### src/rtl/forwarding_unit_pkg.sv
// Shared pipeline types and constants for the EX-stage forwarding logic.
// Imported by fwd_select and forwarding_unit.
package forwarding_unit_pkg;

  localparam int REG_ADDR_W = 5;
  localparam int X0_IDX     = 0;

  typedef enum logic [1:0] {
    FWD_NONE   = 2'b00,
    FWD_MEM_WB = 2'b01,
    FWD_EX_MEM = 2'b10
  } fwd_sel_t;

  function automatic logic [1:0] fwd_hits(
    input fwd_sel_t a,
    input fwd_sel_t b,
    input fwd_sel_t kind
  );
    logic [1:0] n;
    n = 2'd0;
    if (a == kind) n = n + 2'd1;
    if (b == kind) n = n + 2'd1;
    return n;
  endfunction

endpackage

### src/rtl/fwd_select.sv
// Per-operand forwarding select: picks the newest in-flight producer
// of one source register, never forwarding x0.
module fwd_select
  import forwarding_unit_pkg::*;
#(
  parameter int AW = REG_ADDR_W
) (
  input  logic [AW-1:0] src,
  input  logic [AW-1:0] ex_mem_rd,
  input  logic          ex_mem_regwrite,
  input  logic [AW-1:0] mem_wb_rd,
  input  logic          mem_wb_regwrite,
  output fwd_sel_t      sel
);

  logic ex_hit;
  logic mem_hit;

  assign ex_hit = ex_mem_regwrite
               && (ex_mem_rd != AW'(X0_IDX))
               && (ex_mem_rd == src);

  assign mem_hit = mem_wb_regwrite
                && (mem_wb_rd != AW'(X0_IDX))
                && (mem_wb_rd == src);

  // EX/MEM holds the younger result, so it wins over MEM/WB.
  always_comb begin
    sel = FWD_NONE;
    if (ex_hit) begin
      sel = FWD_EX_MEM;
    end else if (mem_hit) begin
      sel = FWD_MEM_WB;
    end
  end

endmodule

### src/rtl/forwarding_unit.sv
// EX-stage forwarding selector with saturating forwarding-event counters.
// Selects are combinational and independent of clk/rst_n.
module forwarding_unit #(
  parameter int REG_ADDR_W = 5,
  parameter int CNT_W      = 32
) (
  input  logic                  clk,
  input  logic                  rst_n,
  input  logic [REG_ADDR_W-1:0] id_ex_rs1,
  input  logic [REG_ADDR_W-1:0] id_ex_rs2,
  input  logic [REG_ADDR_W-1:0] ex_mem_rd,
  input  logic [REG_ADDR_W-1:0] mem_wb_rd,
  input  logic                  ex_mem_regwrite,
  input  logic                  mem_wb_regwrite,
  input  logic                  cnt_en,
  output logic [1:0]            forward_a,
  output logic [1:0]            forward_b,
  output logic [CNT_W-1:0]      fwd_ex_cnt,
  output logic [CNT_W-1:0]      fwd_mem_cnt
);

  import forwarding_unit_pkg::*;

  fwd_sel_t sel_a;
  fwd_sel_t sel_b;

  fwd_select #(
    .AW(REG_ADDR_W)
  ) u_sel_a (
    .src             (id_ex_rs1),
    .ex_mem_rd       (ex_mem_rd),
    .ex_mem_regwrite (ex_mem_regwrite),
    .mem_wb_rd       (mem_wb_rd),
    .mem_wb_regwrite (mem_wb_regwrite),
    .sel             (sel_a)
  );

  fwd_select #(
    .AW(REG_ADDR_W)
  ) u_sel_b (
    .src             (id_ex_rs2),
    .ex_mem_rd       (ex_mem_rd),
    .ex_mem_regwrite (ex_mem_regwrite),
    .mem_wb_rd       (mem_wb_rd),
    .mem_wb_regwrite (mem_wb_regwrite),
    .sel             (sel_b)
  );

  assign forward_a = sel_a;
  assign forward_b = sel_b;

  logic [1:0]   inc_ex;
  logic [1:0]   inc_mem;
  logic [CNT_W:0] sum_ex;
  logic [CNT_W:0] sum_mem;
  logic [CNT_W-1:0] nxt_ex;
  logic [CNT_W-1:0] nxt_mem;

  assign inc_ex  = fwd_hits(sel_a, sel_b, FWD_EX_MEM);
  assign inc_mem = fwd_hits(sel_a, sel_b, FWD_MEM_WB);

  // One guard bit catches overflow; clamp to all-ones instead of wrapping.
  always_comb begin
    sum_ex  = {1'b0, fwd_ex_cnt}
            + {{(CNT_W-1){1'b0}}, inc_ex};
    sum_mem = {1'b0, fwd_mem_cnt}
            + {{(CNT_W-1){1'b0}}, inc_mem};
    nxt_ex  = sum_ex[CNT_W-1:0];
    nxt_mem = sum_mem[CNT_W-1:0];
    if (sum_ex[CNT_W])  nxt_ex  = '1;
    if (sum_mem[CNT_W]) nxt_mem = '1;
  end

  always_ff @(posedge clk or negedge rst_n) begin
    if (!rst_n) begin
      fwd_ex_cnt  <= '0;
      fwd_mem_cnt <= '0;
    end else if (cnt_en) begin
      fwd_ex_cnt  <= nxt_ex;
      fwd_mem_cnt <= nxt_mem;
    end
  end

endmodule

### config.mk
export PLATFORM = ihp-sg13g2
export DESIGN_NAME = forwarding_unit
export DESIGN_NICKNAME = d
export VERILOG_FILES = /design/src/rtl/forwarding_unit_pkg.sv /design/src/rtl/fwd_select.sv /design/src/rtl/forwarding_unit.sv
export SDC_FILE = /design/constraint.sdc
export NUM_CORES = 1
export LEC_CHECK = 0
export ABC_AREA = 1
export ABC_CLOCK_PERIOD_IN_PS = 4300
export BUFFER_PORTS_ARGS = -buffer_cell sg13g2_buf_2
export CORE_ASPECT_RATIO = 1.1
export CORE_UTILIZATION = 55
export DETAILED_ROUTE_END_ITERATION = 16
export PLACE_DENSITY_LB_ADDON = 0.25
export RECOVER_POWER = 25
export SLEW_MARGIN = 20
export SYNTH_ARGS = -nofsm -noshare
export SYNTH_HDL_FRONTEND = slang
export SYNTH_SLANG_ARGS = --single-unit
export TNS_END_PERCENT = 30
### constraint.sdc
create_clock -name clk -period 4.3 [get_ports clk]
set_input_delay 0.645 -clock clk [delete_from_list [all_inputs] [get_ports clk]]
set_output_delay 0.645 -clock clk [all_outputs]
set_load 0.1 [all_outputs]
# Word-level counts from Yosys, hierarchy flattened
# Index checks and enable logic that the tools add are counted.
[word_totals] regBits=64
[op_classes] addsub=4 n_eq_ne=8 muxes=10 n_reduce_logical=8
[ops] cell="$add A32 B2 Y33" count=2
[ops] cell="$mux W32" count=2
[ops] cell="$eq A5 B5 Y1" count=4
[ops] cell="$reduce_bool A5 Y1" count=2
[ops] cell="$mux W2" count=4
[ops] cell="$logic_and A1 B1 Y1" count=6
[ops] cell="$add A2 B1 Y2 const B" count=2
[ops] cell="$eq A2 B1 Y1 const B" count=2
[ops] cell="$eq A2 B2 Y1 const B" count=2
[ops] cell="$mux W1" count=4

# Logic depth before layout (Yosys ltp)
# Gate-level depths: netlist (run 1).
[depth] ltp_word=11 mapped_depth=22 ltp_nobuf=22

# Hierarchy
# A second synthesis (run 1) with hierarchy kept.
[unflattened] hier_cells=491 hier_area_um2=6763.8
[by_module_without_submodules] mod="forwarding_unit" n_inst=1 cells_per_inst=403 area_per_inst_um2=6001.8 seq_area_each_um2=3135.3
[by_module_without_submodules] mod="fwd_select" n_inst=2 cells_per_inst=44 area_per_inst_um2=381.0 seq_area_each_um2=0.0

# Worst setup path after synthesis (run 1)
# Ideal clock, no wire load.
[synth_timing] path_kind="in2reg" startpoint="input port id_ex_rs2[4]" endpoint="register fwd_mem_cnt[30]" setup_ps=121 t_arrival_ps=2623 required_ps=4179 slack_ps=1556 stages=16 cell_sequence="xor2_1 > nor3_2 > nor2b_2 > nand2_2 > inv_2 > nand2_2 > nand2_2 > nand4_1 > nor3_2 > nand4_1 > nor3_2 > nand4_1 > nor3_2 > nand3_1 > nor3_1 > nor2b_1"
[synth_between] elab_chain_len=8 elab_cells_between_ends=10
[synth_lines] item="start: declaration" line_no="forwarding_unit.sv:10" rtl="input logic [REG_ADDR_W-1:0] id_ex_rs2,"
[synth_lines] item="$eq A5 B5 Y1" line_no="fwd_select.sv:25" rtl="&& (mem_wb_rd == src);"
[synth_lines] item="$logic_and A1 B1 Y1" line_no="fwd_select.sv:25"
[synth_lines] item="$mux W1" line_no="fwd_select.sv:32" rtl="end else if (mem_hit) begin"
[synth_lines] item="$mux W2 (*)" line_no="fwd_select.sv:30" rtl="if (ex_hit) begin"
[synth_lines] item="net forward_b[0]" line_no="forwarding_unit.sv:17" rtl="output logic [1:0] forward_b,"
[synth_lines] item="$eq A2 B1 Y1 (*)" line_no="forwarding_unit_pkg.sv:22" rtl="if (b == kind) n = n + 2'd1;"
[synth_lines] item="$mux W2 (*)" line_no="forwarding_unit_pkg.sv:22"
[synth_lines] item="$add A32 B2 Y33 (*)" line_no="forwarding_unit.sv:67" rtl="+ {{(CNT_W-1){1'b0}}, inc_mem};"
[synth_lines] item="$mux W32 (*)" line_no="forwarding_unit.sv:71" rtl="if (sum_mem[CNT_W]) nxt_mem = '1;"
[synth_lines] item="end signal: assignment" line_no="forwarding_unit.sv:80" rtl="fwd_mem_cnt <= nxt_mem;"
[synth_lines] item="end: declaration" line_no="forwarding_unit.sv:19" rtl="output logic [CNT_W-1:0] fwd_mem_cnt"
# The timed path passes the listed nets; every way through them passes the cells marked *.
# A chain may end at the register's enable or synchronous reset.

# Worst setup path after layout (run 1)
[layout_timing] startpoint="input port ex_mem_rd[4]" endpoint="register fwd_ex_cnt[6]"
[layout_between] elab_chain_len=10 elab_cells_between_ends=15
[layout_lines] item="start: declaration" line_no="forwarding_unit.sv:11" rtl="input logic [REG_ADDR_W-1:0] ex_mem_rd,"
[layout_lines] item="$reduce_bool A5 Y1" line_no="fwd_select.sv:20" rtl="&& (ex_mem_rd != AW'(X0_IDX))"
[layout_lines] item="$logic_and A1 B1 Y1" line_no="fwd_select.sv:20"
[layout_lines] item="$logic_and A1 B1 Y1" line_no="fwd_select.sv:21" rtl="&& (ex_mem_rd == src);"
[layout_lines] item="$mux W2" line_no="fwd_select.sv:30"
[layout_lines] item="$eq A2 B2 Y1" line_no="forwarding_unit_pkg.sv:21" rtl="if (a == kind) n = n + 2'd1;"
[layout_lines] item="$mux W1" line_no="forwarding_unit_pkg.sv:21"
[layout_lines] item="$add A2 B1 Y2" line_no="forwarding_unit_pkg.sv:22"
[layout_lines] item="$mux W2 (*)" line_no="forwarding_unit_pkg.sv:22"
[layout_lines] item="$add A32 B2 Y33 (*)" line_no="forwarding_unit.sv:65" rtl="+ {{(CNT_W-1){1'b0}}, inc_ex};"
[layout_lines] item="$mux W32 (*)" line_no="forwarding_unit.sv:70" rtl="if (sum_ex[CNT_W]) nxt_ex = '1;"
[layout_lines] item="end signal: assignment" line_no="forwarding_unit.sv:79" rtl="fwd_ex_cnt <= nxt_ex;"
[layout_lines] item="end: declaration" line_no="forwarding_unit.sv:18" rtl="output logic [CNT_W-1:0] fwd_ex_cnt,"
# Mark *: on every way between the ends. The rest lies on a longest branch, timed or not.

==> results of run 1 <==
[layout by cell type, fill, tap and decap left out]
cell             synthesis  layout
sg13g2_xnor2_1          23      23
sg13g2_a21o_1            9       9
sg13g2_nor2_1           43      43
sg13g2_nor4_1            4       4
sg13g2_nor2b_1           7       7
sg13g2_a21oi_2           1       1
sg13g2_or4_1             1       1
sg13g2_nand2_1          49      49
sg13g2_a21oi_1          14      14
sg13g2_buf_2             0      91
sg13g2_nor3_1            7       7
sg13g2_inv_1            61      61
sg13g2_nand3b_1          1       1
sg13g2_nor2_2            4       4
sg13g2_buf_8             0      16
sg13g2_inv_2             2       2
sg13g2_and3_1            3       3
sg13g2_dfrbpq_1         64      64
sg13g2_buf_4             0       1
sg13g2_nand2b_1          4       4
sg13g2_nand2_2          10      10
sg13g2_and2_1            4       4
sg13g2_or2_1             1       1
sg13g2_nand3_1          17      17
sg13g2_xor2_1           12      12
sg13g2_nor3_2            7       7
sg13g2_buf_1             6      15
sg13g2_nor2b_2           5       5
sg13g2_nand4_1           9       9
sg13g2_o21ai_1          35      35
[worst max-delay path: stages]
cell and delay (ps):
sg13g2_buf_2 80, sg13g2_xnor2_1 100, sg13g2_nand2_1 70, sg13g2_nor2b_1 60
sg13g2_nand3_1 140, sg13g2_nand2_1 70, sg13g2_nand2_1 100, sg13g2_a21oi_2 130
sg13g2_nand4_1 160, sg13g2_nand2b_1 150, sg13g2_nor2_1 140, sg13g2_nand2_1 100
sg13g2_nor2_1 100, sg13g2_inv_1 80, sg13g2_nor2_1 260, sg13g2_inv_1 220
sg13g2_buf_1 200, sg13g2_buf_1 180, sg13g2_o21ai_1 60
[Yosys cell counts, drive strengths merged]
master  count  area share [%]
nand4       9             1.6
buf         6            0.71
dfrbpq     64              51
inv        63             5.6
nand3b      1            0.21
nand2b      4            0.59
a21o        9             1.9
a21oi      15             2.3
nor3       14             2.9
xnor2      23             5.4
nor4        4            0.71
and3        3            0.62
nand2      59             7.5
and2        4            0.59
nor2       47             5.8
or4         1            0.24
or2         1            0.15
nand3      17             2.5
xor2       12             2.8
o21ai      35             5.1
nor2b      12             2.1
[layout make-up]
| type | count | share of cell area [%] |
|---|---|---|
| inverter | 63 | 4.65 |
| multi-input combinational | 270 | 35.5 |
| clock buffer | 17 | 5.26 |
| timing repair buffer | 106 | 12.5 |
| sequential | 64 | 42.0 |
[logic make-up after synthesis]
logic type                count (synthesis)  synth area share (%)
AOI/OAI and AO/OA                        59                  9.29
DFF                                      64                  50.8
and+or+nand+nor                         176                  25.4
xor gates and xnor gates                 35                  8.23
buffers and inverters                    69                  6.32
[flip-flops by register name, indices dropped and copies added (netlist names)]
register and cells:
fwd_mem_cnt 32, fwd_ex_cnt 32
[metrics by stage]
| step | instance area (um^2) | util, % | total power, mW |
|---|---|---|---|
| final | 7460 | 67.8 | 1.39 |
| after global routing | 7460 | 67.8 | 1.43 |
| after floorplan | 6170 | - | 0.920 |
| after CTS | 7460 | 67.8 | 1.40 |
| after global placement | 7070 | 64.3 | 0.962 |
| after detailed placement | 7070 | 64.3 | 0.964 |
[power groups by stage]
stage / Combinational (mW) / Sequential (mW) / Clock, mW
2_1_floorplan: 0.0331 / 0.887 / 0
3_3_place_gp: 0.137 / 0.824 / 0
3_5_place_dp: 0.139 / 0.825 / 0
4_1_cts: 0.139 / 0.818 / 0.442
5_1_grt: 0.146 / 0.819 / 0.466
6_report: 0.138 / 0.817 / 0.435
[worst max-delay path by stage]
stage | to | slack [ps] | cells after the start
after detailed placement | fwd_ex_cnt[6] | 1210 | 19
final | fwd_ex_cnt[6] | 1450 | 19
after floorplan | fwd_mem_cnt[30] | 1560 | 16
after CTS | fwd_ex_cnt[6] | 1500 | 19
after global placement | fwd_ex_cnt[5] | 1360 | 19
after global routing | fwd_ex_cnt[7] | 1190 | 19
[routing by layer]
metal / share of wire [%] / track usage (%)
Metal4: 1.4 / 0
Metal5: 0 / 0
Metal2: 60 / 22.5
Metal3: 39 / 11.3
==> run_summary.xml, run 1 <==
<?xml version="1.0" encoding="UTF-8"?>
<metrics>
  <group name="die">
    <metric name="fp.dieArea" unit="mm^2">0.0199</metric>
    <metric name="tapCellCount" unit="">0</metric>
    <metric name="starting_utilization_of_the_core_area" unit="%">56.1</metric>
    <metric name="ioPinCount" unit="">93</metric>
    <metric name="core_region_area" unit="mm^2">0.0110</metric>
    <metric name="die_width" unit="um">136</metric>
    <metric name="placement_rows" unit="">29</metric>
    <metric name="die_y" unit="um">146</metric>
  </group>
  <group name="routing">
    <metric name="drc" unit="">0</metric>
    <metric name="post_drt_wl_per_cell" unit="um">22.4</metric>
    <metric name="route.metal3.wl" unit="mm">4.52</metric>
    <metric name="drtPass1Iterations" unit="">4</metric>
    <metric name="count_of_vias_placed_by_the_detailed_router" unit="">2883</metric>
    <metric name="routed_wirelength" unit="mm">11.6</metric>
    <metric name="routed_via_density" unit="">5.54</metric>
    <metric name="antenna_violating_nets_post_route" unit="">0</metric>
    <metric name="detail_route.wirelength.metal2" unit="mm">6.95</metric>
    <metric name="drt_iter0_markers" unit="">183</metric>
    <metric name="dr_wl_metal4" unit="um">165</metric>
  </group>
  <group name="clock_tree">
    <metric name="cts_tree" unit="">done</metric>
    <metric name="cts_num_sinks" unit="">64</metric>
    <metric name="cts_resized" unit="">0</metric>
    <metric name="max-clock-path-buffers" unit="">2</metric>
    <metric name="cts_setup_buffers" unit="">0</metric>
    <metric name="root_buffer" unit="">sg13g2_buf_4</metric>
    <metric name="cts_inserted_buffers" unit="">17</metric>
    <metric name="cts_hold_buf" unit="">0</metric>
    <metric name="cts_htree_levels" unit="">4</metric>
    <metric name="path_clk_slew" unit="ps">30</metric>
    <metric name="worst_skew_late_latency" unit="ps">330</metric>
  </group>
  <group name="status">
    <metric name="result_of_the_run" unit="">finished with violations</metric>
    <metric name="failing_checks" unit="">fanout limit</metric>
  </group>
  <group name="worst_setup_path">
    <metric name="cp_class" unit="">input port to flip-flop</metric>
    <metric name="crit-reg2reg-capture" unit="">fwd_ex_cnt[6]</metric>
    <metric name="timing.critical_path.from_type" unit="">input port</metric>
    <metric name="worst_setup_path_startpoint" unit="">ex_mem_rd[4]</metric>
    <metric name="setup.reg_to_reg.worst_slack" unit="ps">1600</metric>
    <metric name="timing.critical_path.to_type" unit="">flip-flop</metric>
    <metric name="critical_path_arrival" unit="ps">3050</metric>
    <metric name="reg2reg_depth" unit="">16</metric>
    <metric name="reg2reg_from" unit="">fwd_ex_cnt[18]</metric>
    <metric name="timing.critical_path.required" unit="ps">4500</metric>
    <metric name="crit_path_max_fanout" unit="">8</metric>
  </group>
  <group name="sta">
    <metric name="finalWorstSetupSlack" unit="ps">1450</metric>
    <metric name="hold_violations" unit="">0</metric>
    <metric name="worst_clock_skew" unit="ps">4.30</metric>
    <metric name="fin_hold_ws" unit="ps">299</metric>
    <metric name="max_fanout_violation_count" unit="">1</metric>
    <metric name="tightest_slew" unit="ps">306</metric>
    <metric name="setup_tns" unit="ps">0</metric>
    <metric name="setup_violations" unit="">0</metric>
    <metric name="max_clock_freq" unit="MHz">351</metric>
    <metric name="max-slew-margin-rel" unit="%">87.8</metric>
    <metric name="drv_slew" unit="">0</metric>
    <metric name="unrepaired_setup_endpoints_after_global_routing" unit="">false</metric>
    <metric name="final_period_minus_worst_setup_slack" unit="ps">2850</metric>
    <metric name="final.period_utilization" unit="%">66.3</metric>
  </group>
  <group name="global_route">
    <metric name="antenna_violations_before_repair" unit="">0</metric>
    <metric name="grt.total_usage" unit="%">8.17</metric>
    <metric name="grt_max_degree" unit="">17</metric>
    <metric name="global_route_wire_length_before_repair" unit="mm">18.4</metric>
    <metric name="global_route.overflow_total" unit="">0</metric>
    <metric name="grt_pass1_vias" unit="">2869</metric>
  </group>
  <group name="synth">
    <metric name="synthCells" unit="">403</metric>
    <metric name="post_synth.cell_area_avg" unit="um^2">15.3</metric>
    <metric name="post_synthesis_sequential_area_ratio" unit="%">50.8</metric>
    <metric name="syn_area" unit="mm^2">0.00617</metric>
    <metric name="ys_warn_count" unit="">1</metric>
    <metric name="post_synthesis_sequential_element_count" unit="">64</metric>
    <metric name="synth.net_count" unit="">428</metric>
    <metric name="synth.distinct_cells" unit="">27</metric>
  </group>
  <group name="power">
    <metric name="combinational_power_share" unit="%">9.9</metric>
    <metric name="power.internal" unit="mW">1.12</metric>
    <metric name="cellLeakagePower" unit="nW">262</metric>
    <metric name="seqPwrFrac" unit="%">58.8</metric>
    <metric name="total_switching_power" unit="uW">270</metric>
    <metric name="power_density" unit="mW/mm^2">186</metric>
    <metric name="power.clock.fraction" unit="%">31.3</metric>
    <metric name="peakVddDrop" unit="mV">4.01</metric>
    <metric name="swShare" unit="%">19.4</metric>
  </group>
  <group name="layout">
    <metric name="num-nets-final" unit="">547</metric>
    <metric name="antenna_cells_inserted" unit="">0</metric>
    <metric name="area.sequential" unit="mm^2">0.00314</metric>
    <metric name="drive_above_1_share" unit="%">26.3</metric>
    <metric name="multi_input_area" unit="mm^2">0.00265</metric>
    <metric name="final-instance-count-excl-fill" unit="">520</metric>
    <metric name="area_growth" unit="%">20.8</metric>
    <metric name="nFillCells" unit="">565</metric>
  </group>
  <group name="place">
    <metric name="dpl.hpwl" unit="mm">9.43</metric>
    <metric name="worst_setup_slack_before_clock_tree_synthesis" unit="ps">1210</metric>
    <metric name="io_buffers" unit="">92</metric>
    <metric name="placed_cells" unit="">503</metric>
    <metric name="gpl_congestion" unit="">0.498</metric>
  </group>
  <group name="worst_hold_path">
    <metric name="hp-class" unit="">flip-flop to flip-flop</metric>
    <metric name="timing.hold.worst_path_depth" unit="">1</metric>
    <metric name="hold_path_startpoint" unit="">fwd_ex_cnt[31]</metric>
    <metric name="min_to" unit="">fwd_ex_cnt[31]</metric>
  </group>
  <group name="job">
    <metric name="maxCapViolations" unit="">0</metric>
  </group>
</metrics>
Note: power is estimated with default switching activity, not from simulation.
==> run 2: changes to the inputs <==
--- a/config.mk
+++ b/config.mk
@@ -5,8 +5,8 @@
 export SDC_FILE = /design/constraint.sdc
 export NUM_CORES = 1
 export LEC_CHECK = 0
-export ABC_AREA = 1
-export ABC_CLOCK_PERIOD_IN_PS = 4300
+export ABC_AREA = 0
+export ABC_CLOCK_PERIOD_IN_PS = 2900
 export BUFFER_PORTS_ARGS = -buffer_cell sg13g2_buf_2
 export CORE_ASPECT_RATIO = 1.1
 export CORE_UTILIZATION = 55
==> constraint.sdc (replaced) <==
create_clock -name clk -period 2.9 [get_ports clk]
set_input_delay 0.435 -clock clk [delete_from_list [all_inputs] [get_ports clk]]
set_output_delay 0.435 -clock clk [all_outputs]
set_load 0.1 [all_outputs]
==> run 2 against run 1 <==
- the run still ends with fanout limit unresolved
- final cell count fell by 1.7%
- hold slack improved by 18 ps
- via count rose by 9.6%
- die area rose by 7.8%
- critical endpoint is now fwd_ex_cnt[0]
- largest cell class is now multi-input combinational cells
- largest power group unchanged
==> run_summary.xml, run 2 <==
<?xml version="1.0" encoding="UTF-8"?>
<metrics>
  <group name="status">
    <metric name="result_of_the_run" unit="">finished with violations</metric>
    <metric name="failing_checks" unit="">fanout limit</metric>
  </group>
  <group name="die">
    <metric name="core_region_area" unit="mm^2">0.0120</metric>
    <metric name="starting_utilization_of_the_core_area" unit="%">56.9</metric>
    <metric name="ioPinCount" unit="">93</metric>
    <metric name="die_y" unit="um">152</metric>
    <metric name="placement_rows" unit="">30</metric>
    <metric name="tapCellCount" unit="">0</metric>
    <metric name="die_width" unit="um">141</metric>
    <metric name="fp.dieArea" unit="mm^2">0.0214</metric>
  </group>
  <group name="global_route">
    <metric name="grt_pass1_vias" unit="">3254</metric>
    <metric name="global_route_wire_length_before_repair" unit="mm">21.1</metric>
    <metric name="grt_max_degree" unit="">17</metric>
    <metric name="global_route.overflow_total" unit="">0</metric>
    <metric name="antenna_violations_before_repair" unit="">0</metric>
    <metric name="grt.total_usage" unit="%">8.61</metric>
  </group>
  <group name="clock_tree">
    <metric name="root_buffer" unit="">sg13g2_buf_4</metric>
    <metric name="cts_num_sinks" unit="">64</metric>
    <metric name="worst_skew_late_latency" unit="ps">330</metric>
    <metric name="path_clk_slew" unit="ps">30</metric>
    <metric name="max-clock-path-buffers" unit="">2</metric>
    <metric name="cts_hold_buf" unit="">0</metric>
    <metric name="cts_htree_levels" unit="">4</metric>
    <metric name="cts_resized" unit="">0</metric>
    <metric name="cts_setup_buffers" unit="">0</metric>
    <metric name="cts_inserted_buffers" unit="">17</metric>
    <metric name="cts_tree" unit="">done</metric>
  </group>
  <group name="power">
    <metric name="power.internal" unit="mW">1.71</metric>
    <metric name="swShare" unit="%">20.4</metric>
    <metric name="power.clock.fraction" unit="%">30.2</metric>
    <metric name="cellLeakagePower" unit="nW">302</metric>
    <metric name="seqPwrFrac" unit="%">58.6</metric>
    <metric name="post-layout-total-power" unit="mW">2.15</metric>
    <metric name="combinational_power_share" unit="%">11.2</metric>
    <metric name="peakVddDrop" unit="mV">3.67</metric>
    <metric name="power_density" unit="mW/mm^2">272</metric>
    <metric name="total_switching_power" unit="uW">440</metric>
  </group>
  <group name="layout">
    <metric name="drive_above_1_share" unit="%">27.0</metric>
    <metric name="antenna_cells_inserted" unit="">0</metric>
    <metric name="mostFrequentLayoutCell" unit="">sg13g2_buf_2</metric>
    <metric name="multi_input_area" unit="mm^2">0.00334</metric>
    <metric name="finish.instance_area" unit="mm^2">0.00791</metric>
    <metric name="area_growth" unit="%">16.1</metric>
    <metric name="num-nets-final" unit="">538</metric>
    <metric name="final-instance-count-excl-fill" unit="">511</metric>
    <metric name="largestRegisters" unit="">fwd_ex_cnt x32, fwd_mem_cnt x32</metric>
    <metric name="most-common-layout-cells" unit="">sg13g2_buf_2 (92), sg13g2_dfrbpq_1 (64), sg13g2_nand2_1 (50)</metric>
    <metric name="nFillCells" unit="">601</metric>
    <metric name="area.sequential" unit="mm^2">0.00314</metric>
  </group>
  <group name="sta">
    <metric name="fin_hold_ws" unit="ps">317</metric>
    <metric name="tightest_slew" unit="ps">320</metric>
    <metric name="worst_clock_skew" unit="ps">2.52</metric>
    <metric name="max-slew-margin-rel" unit="%">87.2</metric>
    <metric name="unrepaired_setup_endpoints_after_global_routing" unit="">false</metric>
    <metric name="drv_slew" unit="">0</metric>
    <metric name="max_clock_freq" unit="MHz">509</metric>
    <metric name="hold_violations" unit="">0</metric>
    <metric name="final.period_utilization" unit="%">67.8</metric>
    <metric name="final_period_minus_worst_setup_slack" unit="ps">1970</metric>
    <metric name="setup_violations" unit="">0</metric>
    <metric name="setup_tns" unit="ps">0</metric>
    <metric name="max_fanout_violation_count" unit="">1</metric>
  </group>
  <group name="place">
    <metric name="area_after_dpl" unit="mm^2">0.00752</metric>
    <metric name="io_buffers" unit="">92</metric>
    <metric name="dpl.hpwl" unit="mm">10.2</metric>
    <metric name="gpl_congestion" unit="">0.592</metric>
    <metric name="placed_cells" unit="">494</metric>
  </group>
  <group name="synth">
    <metric name="post_synth_main_area_contributors" unit="">sg13g2_dfrbpq_1 (46%), sg13g2_xnor2_1 (6.8%), sg13g2_xor2_1 (5.5%)</metric>
    <metric name="post_synthesis_sequential_area_ratio" unit="%">46.0</metric>
    <metric name="synth_top_cell_area_share" unit="%">46.0</metric>
    <metric name="synth_most_common_cell" unit="">sg13g2_dfrbpq_1</metric>
    <metric name="synthFlopType" unit="">sg13g2_dfrbpq_1</metric>
    <metric name="ys_warn_count" unit="">1</metric>
    <metric name="synth.distinct_cells" unit="">31</metric>
    <metric name="post_synth.cell_area_avg" unit="um^2">16.7</metric>
    <metric name="netlist_top_cells_count" unit="">sg13g2_dfrbpq_1 (64), sg13g2_nand2_1 (50), sg13g2_xnor2_1 (32)</metric>
    <metric name="syn_area" unit="mm^2">0.00681</metric>
    <metric name="post_synthesis_sequential_element_count" unit="">64</metric>
    <metric name="yosysTopAreaCell" unit="">sg13g2_dfrbpq_1</metric>
    <metric name="synth.net_count" unit="">432</metric>
    <metric name="synthCells" unit="">407</metric>
  </group>
  <group name="worst_setup_path">
    <metric name="crit_path_max_fanout" unit="">8</metric>
    <metric name="timing.critical_path.to_type" unit="">flip-flop</metric>
    <metric name="cp_class" unit="">flip-flop to flip-flop</metric>
    <metric name="critical_path_arrival" unit="ps">2170</metric>
    <metric name="timing.critical_path.required" unit="ps">3110</metric>
    <metric name="timing.critical_path.from_type" unit="">flip-flop</metric>
  </group>
  <group name="routing">
    <metric name="routed_wirelength" unit="mm">13.0</metric>
    <metric name="antenna_violating_nets_post_route" unit="">0</metric>
    <metric name="drc" unit="">0</metric>
    <metric name="count_of_vias_placed_by_the_detailed_router" unit="">3161</metric>
    <metric name="routed_via_density" unit="">6.19</metric>
    <metric name="post_drt_wl_per_cell" unit="um">25.5</metric>
    <metric name="drt_iter0_markers" unit="">212</metric>
    <metric name="drtPass1Iterations" unit="">4</metric>
  </group>
  <group name="job">
    <metric name="maxCapViolations" unit="">0</metric>
  </group>
  <group name="worst_hold_path">
    <metric name="hp-class" unit="">flip-flop to flip-flop</metric>
  </group>
</metrics>
-- run 2: per-stage QoR --
stage                     setup slack (ps)  util (%)
after floorplan                        981         -
after global placement                 753      62.8
final                                  935      66.1
after global routing                   751      66.1
after detailed placement               660      62.8
after CTS                              923      66.1
-- run 2: metal layers --
| layer | wire (um) | track usage, % | part of all wire [%] | up-vias |
|---|---|---|---|---|
| Metal4 | 387 | 0.0422 | 3.0 | 0 |
| Metal2 | 6790 | 21.4 | 52 | 1447 |
| Metal3 | 5840 | 13.8 | 45 | 70 |
| Metal5 | 0 | 0 | 0 | - |
| Metal1 | - | - | - | 1644 |
-- run 2: path summary, 6_finish.rpt --
path | from | endpoint | slack (ps) | depth (start not counted)
max | fwd_ex_cnt[16] | fwd_ex_cnt[0] | 930 | 10
min | fwd_ex_cnt[31] | fwd_ex_cnt[31] | 320 | 1
max reg2reg | fwd_ex_cnt[16] | fwd_ex_cnt[0] | 930 | 10
min reg2reg | fwd_ex_cnt[31] | fwd_ex_cnt[31] | 320 | 1
max in group asynchronous | rst_n | fwd_ex_cnt[29] | 1800 | 4
min in group asynchronous | rst_n | fwd_ex_cnt[9] | 400 | 1
-- run 2: cell type report --
type                            instances  share of cell area, %
Timing Repair Buffer                  109                   12.1
Inverter                               15                   1.03
Clock buffer                           17                   4.95
Multi-Input combinational cell        306                   42.3
Sequential cell                        64                   39.6
-- run 2: cells by family (layout without fill, tap and decap cells) --
group,Yosys count,after routing,share of synthesized area [%]
AO/OA/AOI/OAI,39,39,5.38
XOR/XNOR,58,58,12.4
buffers and inverters,37,141,4.93
flip-flops,64,64,46.0
multiplexers,13,13,3.46
AND/OR/NAND/NOR,196,196,27.9
-- run 2: worst max-delay path, cell delays in order, from the launching register on --
cell,delay [ps]
sg13g2_dfrbpq_1,250
sg13g2_and4_1,230
sg13g2_nand3_1,150
sg13g2_nor4_2,200
sg13g2_and3_1,180
sg13g2_nand2_2,100
sg13g2_nor2_2,130
sg13g2_nand2_2,190
sg13g2_buf_2,160
sg13g2_buf_1,180
sg13g2_nand2_1,60
-- run 2: power groups by stage --
stage                     Combinational (mW)  Sequential [mW]  Clock [mW]
after floorplan                       0.0602             1.38           0
after global placement                 0.238             1.27           0
after detailed placement               0.241             1.27           0
after CTS                              0.242             1.26       0.660
after global routing                   0.253             1.26       0.700
final                                  0.240             1.26       0.649
==> run 3: changes to the inputs <==
--- a/config.mk
+++ b/config.mk
@@ -6,7 +6,7 @@
 export NUM_CORES = 1
 export LEC_CHECK = 0
 export ABC_AREA = 0
-export ABC_CLOCK_PERIOD_IN_PS = 2900
+export ABC_CLOCK_PERIOD_IN_PS = 1900
 export BUFFER_PORTS_ARGS = -buffer_cell sg13g2_buf_2
 export CORE_ASPECT_RATIO = 1.1
 export CORE_UTILIZATION = 55
==> constraint.sdc (replaced) <==
create_clock -name clk -period 1.9 [get_ports clk]
set_input_delay 0.285 -clock clk [delete_from_list [all_inputs] [get_ports clk]]
set_output_delay 0.285 -clock clk [all_outputs]
set_load 0.1 [all_outputs]
==> run 3 against run 2 <==
- the flow still finishes with violations (fanout limit)
- count of clock-buffer cells in the layout up 15
- critical endpoint is now fwd_mem_cnt[11]
- highest routed layer unchanged
- die area unchanged
- sequential power up 52%
- sequential share of layout area down 0.97 points
==> run_summary.xml, run 3 (synthesis gave the netlist of run 2 again) <==
<?xml version="1.0" encoding="UTF-8"?>
<metrics>
  <group name="global_route">
    <metric name="grt_pass1_vias" unit="">3243</metric>
    <metric name="grt_util_metal4" unit="%">0</metric>
    <metric name="most_congested_layer_reported_by_global_routing" unit="">Metal2</metric>
    <metric name="antenna_violations_before_repair" unit="">0</metric>
    <metric name="grt.total_usage" unit="%">8.57</metric>
    <metric name="metal2_track_usage_gr" unit="%">22.0</metric>
    <metric name="grt.metal3_usage" unit="%">13.2</metric>
    <metric name="global_route_wire_length_before_repair" unit="mm">20.9</metric>
    <metric name="global_route.overflow_total" unit="">0</metric>
    <metric name="grt_max_degree" unit="">17</metric>
  </group>
  <group name="sta">
    <metric name="max_clock_freq" unit="MHz">574</metric>
    <metric name="max_fanout_violation_count" unit="">1</metric>
    <metric name="hold_violations" unit="">0</metric>
    <metric name="unrepaired_setup_endpoints_after_global_routing" unit="">false</metric>
    <metric name="max-slew-margin-rel" unit="%">88.7</metric>
    <metric name="drv_slew" unit="">0</metric>
    <metric name="final.period_utilization" unit="%">91.7</metric>
    <metric name="tightest_slew" unit="ps">283</metric>
    <metric name="final_period_minus_worst_setup_slack" unit="ps">1740</metric>
    <metric name="setup_violations" unit="">0</metric>
    <metric name="worst_clock_skew" unit="ps">3.38</metric>
  </group>
  <group name="worst_setup_path">
    <metric name="crit-reg2reg-capture" unit="">fwd_mem_cnt[11]</metric>
    <metric name="crit_path_max_fanout" unit="">6</metric>
    <metric name="critical_path_arrival" unit="ps">1950</metric>
    <metric name="reg2reg_from" unit="">fwd_mem_cnt[5]</metric>
    <metric name="timing.critical_path.required" unit="ps">2110</metric>
    <metric name="critical_path.max_stage_delay" unit="ps">260</metric>
    <metric name="setup.reg_to_reg.worst_slack" unit="ps">160</metric>
    <metric name="cp_class" unit="">flip-flop to flip-flop</metric>
    <metric name="crit_chain" unit="">nand4_1 &gt; nor2_1 &gt; nand3_1 &gt; nor2_1 &gt; nand3_1 &gt; nor3_1 &gt; nand3b_1 &gt; buf_1 &gt; nand2_1</metric>
    <metric name="timing.critical_path.from_type" unit="">flip-flop</metric>
    <metric name="timing.critical_path.to_type" unit="">flip-flop</metric>
    <metric name="reg2reg_depth" unit="">9</metric>
    <metric name="crit_slowest_cell" unit="">sg13g2_nand3_1</metric>
  </group>
  <group name="layout">
    <metric name="mostFrequentLayoutCell" unit="">sg13g2_buf_2</metric>
    <metric name="antenna_cells_inserted" unit="">0</metric>
    <metric name="nFillCells" unit="">597</metric>
    <metric name="finish.utilization" unit="%">67.8</metric>
    <metric name="area.sequential" unit="mm^2">0.00314</metric>
    <metric name="area_growth" unit="%">19.1</metric>
    <metric name="num-nets-final" unit="">549</metric>
    <metric name="multi_input_area" unit="mm^2">0.00335</metric>
    <metric name="most-common-layout-cells" unit="">sg13g2_buf_2 (93), sg13g2_dfrbpq_1 (63), sg13g2_nand2_1 (50)</metric>
    <metric name="final-instance-count-excl-fill" unit="">537</metric>
    <metric name="drive_above_1_share" unit="%">26.3</metric>
    <metric name="largestRegisters" unit="">fwd_ex_cnt x32, fwd_mem_cnt x32</metric>
  </group>
  <group name="clock_tree">
    <metric name="max-clock-path-buffers" unit="">2</metric>
    <metric name="cts_inserted_buffers" unit="">17</metric>
    <metric name="worst_skew_late_latency" unit="ps">330</metric>
    <metric name="root_buffer" unit="">sg13g2_buf_4</metric>
    <metric name="cts_tree" unit="">done</metric>
    <metric name="cts_num_sinks" unit="">64</metric>
    <metric name="path_clk_slew" unit="ps">30</metric>
    <metric name="cts_htree_levels" unit="">4</metric>
    <metric name="cts_hold_buf" unit="">0</metric>
  </group>
  <group name="place">
    <metric name="gpl_congestion" unit="">0.585</metric>
    <metric name="placed_cells" unit="">505</metric>
    <metric name="io_buffers" unit="">92</metric>
    <metric name="dpl.hpwl" unit="mm">10.2</metric>
  </group>
  <group name="power">
    <metric name="peakVddDrop" unit="mV">10.5</metric>
    <metric name="cellLeakagePower" unit="nW">288</metric>
    <metric name="power_density" unit="mW/mm^2">420</metric>
  </group>
  <group name="die">
    <metric name="die_width" unit="um">141</metric>
    <metric name="die_y" unit="um">152</metric>
    <metric name="placement_rows" unit="">30</metric>
    <metric name="tapCellCount" unit="">0</metric>
    <metric name="starting_utilization_of_the_core_area" unit="%">56.9</metric>
    <metric name="fp.dieArea" unit="mm^2">0.0214</metric>
    <metric name="ioPinCount" unit="">93</metric>
    <metric name="core_region_area" unit="mm^2">0.0120</metric>
  </group>
  <group name="job">
    <metric name="maxCapViolations" unit="">0</metric>
  </group>
  <group name="routing">
    <metric name="count_of_vias_placed_by_the_detailed_router" unit="">3218</metric>
    <metric name="route.metal3.wl" unit="mm">5.64</metric>
    <metric name="dr_wl_metal4" unit="um">339</metric>
    <metric name="post_drt_wl_per_cell" unit="um">24.0</metric>
    <metric name="drt_iter0_markers" unit="">209</metric>
    <metric name="routed_wirelength" unit="mm">12.9</metric>
    <metric name="detail_route.wirelength.metal2" unit="mm">6.92</metric>
    <metric name="drc" unit="">0</metric>
    <metric name="antenna_violating_nets_post_route" unit="">0</metric>
    <metric name="drtPass1Iterations" unit="">4</metric>
    <metric name="routed_via_density" unit="">5.99</metric>
  </group>
  <group name="worst_hold_path">
    <metric name="hp-class" unit="">input port to async pin</metric>
  </group>
  <group name="status">
    <metric name="failing_checks" unit="">fanout limit</metric>
    <metric name="result_of_the_run" unit="">finished with violations</metric>
  </group>
</metrics>
-- run 3: routing by layer --
layer	part of all wire, %	vias up
Metal1	-	1681
Metal2	54	1464
Metal3	44	73
Metal4	2.6	0
Metal5	0	-
-- run 3: how the worst max path moves through the flow --
stage	slack (ps)	from	depth (start not counted)	end
final	160	fwd_mem_cnt[5]	9	fwd_mem_cnt[11]
after global routing	4	fwd_mem_cnt[5]	9	fwd_mem_cnt[11]
after CTS	80	fwd_mem_cnt[5]	7	fwd_mem_cnt[30]
after detailed placement	30	id_ex_rs2[1]	9	fwd_mem_cnt[28]
after global placement	80	ex_mem_rd[1]	9	fwd_mem_cnt[28]
after floorplan	-7	fwd_mem_cnt[4]	9	fwd_mem_cnt[30]
-- run 3: cell type report --
| class | count | area share (%) |
|---|---|---|
| repair buffers | 120 | 12.8 |
| flip-flops and latches | 64 | 38.7 |
| inverters | 15 | 1.01 |
| multi-input cells | 306 | 41.3 |
| clock buffers | 32 | 6.17 |
-- run 3: critical path, delay by kind of cell, from the launching register on --
family	cells	cell delay, ps
AND/OR/NAND/NOR	8	1230
buffers and inverters	1	140
flip-flops	1	240
-- run 3: where the power goes --
group	total (mW)	internal, mW	switching [mW]
registers	1.92	1.88	0.0408
logic	0.364	0.0948	0.269
clock network	1.12	0.722	0.395
-- run 3: per-stage QoR --
step / hold WS, ps / power [mW] / setup slack, ps / cell area [um^2] / setup TNS, ps
floorplan: 382 / 2.20 / -7.22 / 6820 / -13.5
global placement: 294 / 2.30 / 80.5 / 7600 / 0
detailed placement: 305 / 2.31 / 31.6 / 7600 / 0
CTS: 157 / 3.43 / 80.6 / 8100 / 0
global route: 211 / 3.52 / 4.02 / 8110 / 0
finish: 222 / 3.40 / 158 / 8110 / 0
-- run 3: repair_timing --
| action | 4_1_cts | 5_1_grt |
|---|---|---|
| setup buffers | 0 | 0 |
| setup endpoints to repair | 0 | 6 |
| resized for setup | 0 | 1 |
